File: config.mk
export PLATFORM = asap7
export DESIGN_NAME = register_file
export DESIGN_NICKNAME = d
export VERILOG_FILES = /design/src/rtl/register_file.sv
export SDC_FILE = /design/constraint.sdc
export NUM_CORES = 1
export LEC_CHECK = 0
export BUFFER_PORTS_ARGS = -buffer_cell BUFx2_ASAP7_75t_R
export CORE_ASPECT_RATIO = 0.6
export CORE_MARGIN = 1
export CORE_UTILIZATION = 39
export CORNER = WC
export DETAILED_ROUTE_END_ITERATION = 8
export RECOVER_POWER = 100
export SYNTH_ARGS = -nofsm -noshare
export SYNTH_HDL_FRONTEND = slang
export SYNTH_SLANG_ARGS = --single-unit
File: constraint.sdc
# times in ps, capacitances in fF
create_clock -name clk -period 590 [get_ports clk]
set_input_delay 118 -clock clk [delete_from_list [all_inputs] [get_ports clk]]
set_output_delay 118 -clock clk [all_outputs]
set_load 5 [all_outputs]
File: src/rtl/register_file.sv
// register_file: eight-entry 16-bit register file (r0=PC, r1=link, r6=SP, r7=ALU temp)
// Ports:
//   clk      system clock, state updates on posedge
//   rst      asynchronous active-low reset
//   in       write data from the shared bus
//   src_sel  source register select, dst_sel destination register select
//   in_en    write reg[dst_sel]; out_en drives bus_out and selects the move path
//   pc_inc   increment r0; sp_inc/sp_dec increment/decrement r6
//   bus_out  reg[src_sel] when out_en else zero
//   src_val  reg[src_sel]; dst_val reg[dst_sel]; pc r0; sp r6
module register_file #(
   parameter logic [15:0] RESET_PC  = 16'h0000,
   parameter logic [15:0] STACK_TOP = 16'hFFFF
) (
   input  logic        clk,
   input  logic        rst,
   input  logic [15:0] in,
   input  logic [2:0]  src_sel,
   input  logic [2:0]  dst_sel,
   input  logic        in_en,
   input  logic        out_en,
   input  logic        pc_inc,
   input  logic        sp_inc,
   input  logic        sp_dec,
   output logic [15:0] bus_out,
   output logic [15:0] src_val,
   output logic [15:0] dst_val,
   output logic [15:0] pc,
   output logic [15:0] sp
);
   logic [15:0] r [8];
   logic [15:0] nxt [8];
   logic [15:0] wdata;
   assign src_val = r[src_sel];
   assign dst_val = r[dst_sel];
   assign bus_out = out_en ? r[src_sel] : 16'h0000;
   assign pc = r[0];
   assign sp = r[6];
   assign wdata = out_en ? r[src_sel] : in;
   // A write to a register overrides its own increment/decrement; a self-move
   // therefore reloads the old value and suppresses the pc/sp update.
   always_comb begin
      for (int i = 0; i < 8; i++) nxt[i] = r[i];
      nxt[0] = r[0] + {15'd0, pc_inc};
      nxt[6] = (sp_inc && !sp_dec) ? r[6] + 16'd1 : (sp_dec && !sp_inc) ? r[6] - 16'd1 : r[6];
      if (in_en) nxt[dst_sel] = wdata;
   end
   always_ff @(posedge clk or negedge rst)
      if (!rst)
         for (int i = 0; i < 8; i++) r[i] <= (i == 0) ? RESET_PC : (i == 6) ? STACK_TOP : 16'h0000;
      else
         for (int i = 0; i < 8; i++) r[i] <= nxt[i];
endmodule

==> results of run 1 <==
==> cell usage in the layout, fill, tap and decap left out, types with 14 or more instances in the layout <==
cell / n
AND2x2: 51
AND3x1: 30
AO21x1: 71
AO31x2: 14
BUFx16f: 16
BUFx2: 159
DFFASRHQNx1: 128
INVx1: 78
NAND2x1: 193
OA211x2: 123
OA21x2: 106
OR2x2: 27
OR3x1: 40
OR4x1: 23
TIEHIx1: 128
XNOR2x2: 17
==> registers in the layout, summed over array words and instances (netlist names) <==
register  cells
r            96
pc           16
sp           16
==> cell usage after synthesis <==
| master | count |
|---|---|
| AND2x2 | 51 |
| AND3x1 | 30 |
| AND4x1 | 5 |
| AND5x1 | 2 |
| AO21x1 | 71 |
| AO221x1 | 3 |
| AO22x1 | 1 |
| AO31x2 | 14 |
| AO32x1 | 3 |
| AO33x2 | 1 |
| AOI21x1 | 1 |
| AOI22x1 | 1 |
| BUFx2 | 121 |
| BUFx3 | 1 |
| BUFx6f | 3 |
| DFFASRHQNx1 | 128 |
| INVx1 | 82 |
| NAND2x1 | 193 |
| NAND3x1 | 4 |
| NOR2x1 | 11 |
| NOR3x1 | 1 |
| OA211x2 | 123 |
| OA21x2 | 106 |
| OA222x2 | 1 |
| OA22x2 | 11 |
| OA31x2 | 6 |
| OAI21x1 | 13 |
| OAI22x1 | 1 |
| OR2x2 | 27 |
| OR3x1 | 39 |
| OR3x2 | 1 |
| OR4x1 | 23 |
| OR5x1 | 5 |
| TIEHIx1 | 1 |
| XNOR2x2 | 17 |
| XOR2x2 | 1 |
==> power breakdown <==
part           leakage [nW]  internal, mW  total, mW  switching, mW
sequential              338         0.267      0.316         0.0486
clock                   154         0.194      0.291         0.0969
combinational          1090         0.216      0.454          0.237
total                  1580         0.676       1.06          0.383
==> worst max-delay path, stage by stage <==
cell	delay, ps
BUFx2	30
INVx1	25
AND2x2	75
OA211x2	87
OR4x1	65
BUFx2	48
==> metal layers <==
| metal | wire length [µm] | share of wire | vias to the layer above |
|---|---|---|---|
| M4 | 355 | 0.095 | 90 |
| M6 | 0 | 0 | 0 |
| M7 | 0 | 0 | - |
| M1 | - | - | 4070 |
| M3 | 1800 | 0.48 | 708 |
| M2 | 1522 | 0.41 | 6400 |
| M5 | 76 | 0.020 | 0 |
==> through the flow <==
step / hold WS [ps] / instances
floorplan: 75.16 / 1229
global placement: 113.3 / 1375
detailed placement: 114.4 / 1375
CTS: 27.87 / 1419
global route: 85.77 / 1426
finish: 87.54 / 1426
==> worst max-delay path by stage <==
stage / cells past startpoint / end
detailed placement: 8 / bus_out[8]
floorplan: 8 / bus_out[8]
global placement: 8 / bus_out[8]
global route: 6 / dst_val[5]
CTS: 5 / bus_out[12]
finish: 6 / dst_val[5]
==> kinds of logic after synthesis <==
kind of cell              share of synthesized area
AOI/OAI and AO/OA                            0.2901
buffers and inverters                       0.09212
and+or+nand+nor                              0.2513
xor gates and xnor gates                    0.02056
DFF                                          0.3456
other                                     0.0003116
==> area by class of cell <==
type	count	area (µm²)
Timing Repair Buffer	182	14.42
Tie cell	128	5.599
Fill cell	1882	195.1
Clock buffer	26	6.823
Inverter	82	3.645
Sequential cell	128	48.52
Tap cell	108	3.149
Clock inverter	6	0.4811
Multi-Input combinational cell	766	78.88
==> timing repair <==
item | in CTS | in global routing
hold buffers | 0 | 0
setup endpoints to repair | 19 | 13
setup buffers | 12 | 7
resized for setup | 5 | 3
==> flow_summary.yaml, run 1 <==
place:
  hpwl_mm: 2.783
  dpl_cell_area_um2: 152.9
  finalWeightedCongestion: 0.5741
  pre_cts_ws_ps: 17.02
  port_buffers: 108
cells_and_area:
  antennaDiodeCount: 0
  syn_to_final_growth_pct: 15.05
  final_cell_area_um2: 161.5
  drive_above_1_share: 0.4370
  fin_util: 0.4529
  final_nets: 1334
min_path:
  whs_path_depth: 3
  min_to: "sp[14]"
  worstHoldPathType: "input port to flip-flop"
  hp-start: "in_en"
critical_path:
  crit_path_max_fanout: 26
  startpoint_type: "input port"
  worstSetupPathType: "input port to primary output"
  endpoint_kind: "primary output"
  ff2ff_setup_slack_ps: 55
  crit_required_ps: 472
  r2r-start: "pc[3]"
  rr_worst_depth: 7
  crit_start: "dst_sel[2]"
  regToRegEndpoint: "pc[15]"
  cp.arrival_ps: 460
global_route:
  grt_pass1_vias: 9920
  m3_usage: 0.1969
  grt_usage: 0.1020
  top_usage_layer: "M2"
  grt_pass1_wl_mm: 5.613
  grt_max_degree: 59
  use_m2: 0.2564
  grt-ovfl-total: 0
  grtUsagem4: 0.02567
clock_network:
  h-tree-depth: 4
  cts_buffer_depth: 2
  cts.clk_slew.worst_paths_ps: 19
  insertion_delay_ps: 116
  cts_buffers: 17
  cts-root-buf: "BUFx8"
  cts_sinks: 128
  cts_tree: "done"
timing:
  fin_tns_setup_ps: 0
  tightest_slew_ps: 492.3
  fmax_mhz: 1730
  finalClockSkew_ps: 9.887
  min_period_ps: 578.2
  setup_viol: 0
  fin_ws_ps: 11.84
  hold_viol: 0
  slew_violations: 59
  period_share: 0.9799
  rsz0062_at_grt: "false"
  relSlewSlack: -0.5386
outcome:
  status: "complete, but fails checks"
  violations: "max-slew violations"
drt:
  routedWlPerCell_um: 2.633
  drc_errors: 0
  drt_iter0_drc: 301
  antenna_left: 0
  dr_total_vias: 11270
  via_per_inst: 7.902
  wirelength_mm: 3.754
  dr.pass1.iters: 4
floorplan:
  coreArea_um2: 356.7
  die_y_um: 16.70
  die_x_um: 26.49
  num_rows: 54
  die_area_um2: 442.3
  start_util: 0.3936
  ios: 109
synth:
  synthTopCellsByArea: "DFFASRHQNx1 (35%), NAND2x1 (12%), OA211x2 (10%)"
  synthDistinctLibCells: 36
  syn_area_um2: 140.4
  synth_cells: 1102
  synth_area_per_cell_um2: 0.1274
  synth_top_area_frac: 0.3456
  ys_ff_latch: 128
  synth-warning-count: 1
  yosysTopAreaCell: "DFFASRHQNx1"
  yosysSeqAreaShare: 0.3456
power_and_ir_drop:
  vdd_drop_max_uv: 2180
  power.total_mw: 1.061
  leakage_nw: 1577
  p_per_area_nw_per_um2: 6567
flow_run:
  cap_violations: 0
Power figures use the tool's default switching activity.
==> inputs of run 2 (changes only) <==
--- a/config.mk
+++ b/config.mk
@@ -10,6 +10,7 @@
 export CORE_MARGIN = 1
 export CORE_UTILIZATION = 39
 export CORNER = WC
+export CTS_BUF_LIST = BUFx2_ASAP7_75t_R BUFx4_ASAP7_75t_R BUFx8_ASAP7_75t_R
 export DETAILED_ROUTE_END_ITERATION = 8
 export RECOVER_POWER = 100
 export SYNTH_ARGS = -nofsm -noshare
==> run 2 against run 1 <==
The run still ends with max-slew violations unresolved. Register-to-register slack better by 17 ps. Setup slack worse by 2.7 ps. Power is 12% lower. Final area shrank 2.2%. Fmax down 0.47%. Utilization decreased by 1.0 points. Global-route usage is essentially flat. Wire length is 0.16% lower. Die area unchanged. Via count shrank 0.44%. Cell count fell by 0.49%. Sequential power is 2% higher.
==> flow_summary.yaml, run 2 (synthesis results as in run 1) <==
place:
  finalWeightedCongestion: 0.5741
  hpwl_mm: 2.783
  port_buffers: 108
  dpl_cell_area_um2: 152.9
clock_network:
  h-tree-depth: 4
  cts_tree: "done"
  cts_buffer_depth: 2
  cts_buffers: 17
  cts.clk_slew.worst_paths_ps: 25
  cts_hold_buf: 0
  cts-root-buf: "BUFx8"
  cts_sinks: 128
  insertion_delay_ps: 93
outcome:
  violations: "max-slew violations"
  status: "complete, but fails checks"
power_and_ir_drop:
  p_per_area_nw_per_um2: 5942
  pwr-share-comb: 0.471
  p_sw_frac: 0.3908
  vdd_drop_max_uv: 1405
  leakage_nw: 1490
  pwr-share-seq: 0.342
  p_clk_frac: 0.187
  switchingPower_mw: 0.3666
  p_int_mw: 0.5700
floorplan:
  die_area_um2: 442.3
  coreArea_um2: 356.7
  start_util: 0.3936
  die_y_um: 16.70
  die_x_um: 26.49
  num_rows: 54
  ios: 109
cells_and_area:
  drive_above_1_share: 0.4317
  final_cell_area_um2: 157.9
  final_nets: 1327
  mostFrequentLayoutCell: "NAND2x1"
  largest_reg_flops: 96
  top_register: "r"
  layout_common_cells: "NAND2x1 (193), BUFx2 (153), DFFASRHQNx1 (128), TIEHIx1 (128), OA211x2 (123)"
  syn_to_final_growth_pct: 12.46
  n_fill_cell: 1908
  antennaDiodeCount: 0
timing:
  min_period_ps: 580.9
  finalClockSkew_ps: 6.103
  fmax_mhz: 1721
  relSlewSlack: -0.5122
  setup_viol: 0
  hold_viol: 0
  tightest_slew_ps: 483.9
  fin_tns_setup_ps: 0
  rsz0062_at_grt: "false"
  slew_violations: 59
  period_share: 0.9846
critical_path:
  crit_required_ps: 472
  cp.arrival_ps: 463
  worstSetupPathType: "input port to primary output"
  startpoint_type: "input port"
  crit_path_max_fanout: 26
  endpoint_kind: "primary output"
global_route:
  grt_max_degree: 59
  grt_usage: 0.1016
  grt-ovfl-total: 0
  grt_pass1_wl_mm: 5.597
  grt_pass1_vias: 9831
drt:
  dr.pass1.iters: 5
  dr_total_vias: 11220
  wirelength_mm: 3.748
  drt_iter0_drc: 267
  routedWlPerCell_um: 2.641
  antenna_left: 0
  drc_errors: 0
  via_per_inst: 7.906
min_path:
  worstHoldPathType: "input port to flip-flop"
flow_run:
  cap_violations: 0
-- run 2: changes by cell type in the layout (fill, tap and decap cells not counted) --
cell / delta
INVx1: +3
BUFx8: +16
INVx2: +2
BUFx10: -5
BUFx16f: -16
BUFx3: -1
BUFx2: -6
-- run 2: critical path: stages --
cell	delay [ps]
BUFx2	30
INVx1	25
AND2x2	75
OA211x2	88
OR4x1	66
BUFx2	49
-- run 2: what timing repair did --
item / 4_1_cts / 5_1_grt
setup buffers: 3 / 9
setup endpoints to repair: 3 / 12
gates resized for setup: 0 / 2
-- run 2: final timing paths --
check	startpoint	to	slack, ps	cells past startpoint
hold reg to reg	r[4]	r[4]	114	2
min in group asynchronous	rst	pc[4]	139	1
max in group asynchronous	rst	sp[12]	189	2
hold / removal	in_en	sp[14]	107	3
setup reg to reg	pc[3]	pc[15]	73	6
setup / recovery	dst_sel[2]	dst_val[5]	9	6
-- run 2: power groups by stage --
stage	Clock (mW)	Combinational, mW	Sequential (mW)
finish	0.175	0.442	0.321
global route	0.185	0.461	0.325
CTS	0.177	0.433	0.325
detailed placement	0	0.427	0.331
global placement	0	0.424	0.332
floorplan	0	0.380	0.316
-- run 2: final cells by class --
class,count,area (µm²),share of cell area
repair buffers,175,13.89,0.08800
clock buffers,21,3.470,0.02198
well taps,108,3.149,0.01995
inverters,82,3.601,0.02281
tie cells,128,5.599,0.03546
multi-input cells,766,78.88,0.4996
flip-flops and latches,128,48.52,0.3073
clock inverters,11,0.7727,0.004894
-- run 2: per-stage QoR --
step / power, mW / utilization / hold WS, ps / std cells / setup slack (ps)
finish: 0.9381 / 0.4427 / 107.0 / 1419 / 9.108
global route: 0.9708 / 0.4427 / 104.9 / 1419 / 0.1407
CTS: 0.9346 / 0.4413 / 46.49 / 1410 / 0.6318
detailed placement: 0.7578 / 0.4288 / 114.4 / 1375 / 17.02
global placement: 0.7558 / 0.4288 / 113.3 / 1375 / 18.98
floorplan: 0.6957 / - / 75.16 / 1229 / 4.703
-- run 2: per-layer routing --
layer  track usage  wire length, µm
M2          0.2566             1522
M3          0.1961             1794
M4         0.02723              360
M5         0.01641               71
M6               0                0
M7               0                0
==> inputs of run 3 (changes only) <==
--- a/config.mk
+++ b/config.mk
@@ -10,7 +10,7 @@
 export CORE_MARGIN = 1
 export CORE_UTILIZATION = 39
 export CORNER = WC
-export CTS_BUF_LIST = BUFx2_ASAP7_75t_R BUFx4_ASAP7_75t_R BUFx8_ASAP7_75t_R
+export CTS_BUF_LIST = BUFx8_ASAP7_75t_R
 export DETAILED_ROUTE_END_ITERATION = 8
 export RECOVER_POWER = 100
 export SYNTH_ARGS = -nofsm -noshare
==> run 3 against run 2 <==
The run still ends with max-slew violations unresolved. Sequential power barely moved. Final area barely moved. First-iteration DRC count fell by 0.75%. Combinational power barely moved. Largest power group unchanged. Via count fell by 0.46%. Clock power barely moved. Utilization barely moved. Fmax rose by 0.55%. Setup slack improved by 3.2 ps. Power fell by 0.25%. Clock skew barely moved.
==> flow_summary.yaml, run 3 (synthesis results as in run 1) <==
cells_and_area:
  n_fill_cell: 1909
  final_nets: 1327
  final_cells: 1419
  layout_common_cells: "NAND2x1 (193), BUFx2 (151), DFFASRHQNx1 (128), TIEHIx1 (128), OA211x2 (123)"
  fin_util: 0.4425
  seq_area_um2: 48.52
  multi_input_area_um2: 78.88
  largest_reg_flops: 96
  drive_above_1_share: 0.4302
  mostFrequentLayoutCell: "NAND2x1"
  antennaDiodeCount: 0
  top_register: "r"
  syn_to_final_growth_pct: 12.42
power_and_ir_drop:
  vdd_drop_max_uv: 1418
  power.total_mw: 0.9358
  leakage_nw: 1489
  p_per_area_nw_per_um2: 5929
floorplan:
  coreArea_um2: 356.7
  ios: 109
  num_rows: 54
  die_x_um: 26.49
  start_util: 0.3936
  die_y_um: 16.70
  die_area_um2: 442.3
global_route:
  grt-ovfl-total: 0
  grt_max_degree: 59
  grt_pass1_vias: 9834
  grt_pass1_wl_mm: 5.595
  grt_usage: 0.1015
flow_run:
  cap_violations: 0
drt:
  dr_total_vias: 11170
  dr.pass1.iters: 4
  via_per_inst: 7.869
  drc_errors: 0
  wirelength_mm: 3.743
  drt_iter0_drc: 265
  routedWlPerCell_um: 2.638
  antenna_left: 0
timing:
  slew_violations: 59
  period_share: 0.9792
  tightest_slew_ps: 483.8
  fin_tns_setup_ps: 0
  hold_viol: 0
  hold_slack_ps: 107.1
  min_period_ps: 577.7
  finalClockSkew_ps: 6.119
  setup_viol: 0
  rsz0062_at_grt: "false"
  fmax_mhz: 1731
  relSlewSlack: -0.5119
clock_network:
  cts_buffer_depth: 2
  cts_buffers: 17
  h-tree-depth: 4
  cts.clk_slew.worst_paths_ps: 25
  cts_tree: "done"
  cts_hold_buf: 0
  cts-root-buf: "BUFx8"
  cts_sinks: 128
  insertion_delay_ps: 93
outcome:
  violations: "max-slew violations"
  status: "complete, but fails checks"
critical_path:
  cp.arrival_ps: 460
  rr_worst_depth: 6
  crit_top_cell: "BUFx2"
  endpoint_kind: "primary output"
  crit_path_max_incr_delay_ps: 86
  crit_path_max_fanout: 26
  crit_slowest_cell: "OA211x2"
  startpoint_type: "input port"
  worstSetupPathType: "input port to primary output"
  crit_required_ps: 472
  path_cells: "BUFx2 -> INVx1 -> AND2x2 -> OA211x2 -> OR4x1 -> BUFx2"
place:
  finalWeightedCongestion: 0.5741
  port_buffers: 108
  dp_cells: 1375
  hpwl_mm: 2.783
min_path:
  worstHoldPathType: "input port to flip-flop"
  whs_path_depth: 3
## run 3: cell types whose count changed in the layout (fill, tap and decap cells not counted), sizes merged
cell / before / now
INV: 93 / 95
BUF: 196 / 194
## run 3: where the power goes
group          internal, mW  switching [mW]
combinational         0.211           0.229
sequential            0.266          0.0549
clock                0.0906          0.0824
total                 0.568           0.366
## run 3: path summary, 6_finish.rpt
| path | to | from | slack (ps) |
|---|---|---|---|
| max | dst_val[5] | dst_sel[2] | 12 |
| min reg2reg | r[4] | r[4] | 114 |
| max reg2reg | pc[15] | pc[3] | 73 |
| min | sp[14] | in_en | 107 |
| min in group asynchronous | pc[4] | rst | 140 |
| max in group asynchronous | sp[12] | rst | 189 |
## run 3: routing by layer
| metal | global-route usage | share of wire | up-vias | wire, µm |
|---|---|---|---|---|
| M5 | 0.01641 | 0.018 | 0 | 69 |
| M4 | 0.02723 | 0.10 | 95 | 374 |
| M3 | 0.1958 | 0.48 | 709 | 1788 |
| M2 | 0.2567 | 0.40 | 6306 | 1511 |
| M7 | 0 | 0 | - | 0 |
| M6 | 0 | 0 | 0 | 0 |
| M1 | - | - | 4056 | - |
## run 3: metrics by stage
step / instance area (µm²) / setup slack [ps]
after floorplan: 145.9 / 4.703
after global placement: 152.9 / 18.98
after detailed placement: 152.9 / 17.02
after CTS: 157.3 / 0.4248
after global routing: 157.8 / 0.01255
final: 157.8 / 12.27
## run 3: repair_timing
| item | in CTS | in global routing |
|---|---|---|
| endpoints found under the setup margin | 3 | 12 |
| gates resized for setup | 0 | 2 |
| setup buffers | 3 | 9 |
## run 3: area by class of cell
| class | count | area share |
|---|---|---|
| multi-input combinational | 766 | 0.4998 |
| clock buffer | 19 | 0.02106 |
| sequential | 128 | 0.3074 |
| timing repair buffer | 175 | 0.08804 |
| tie | 128 | 0.03547 |
| inverter | 82 | 0.02282 |
| clock inverter | 13 | 0.005450 |
| tap | 108 | 0.01995 |
## run 3: worst max-delay path, delay by kind of cell
family / cells / cell delay (ps)
compound gates: 1 / 86
buf+inv: 3 / 104
simple gates: 2 / 140
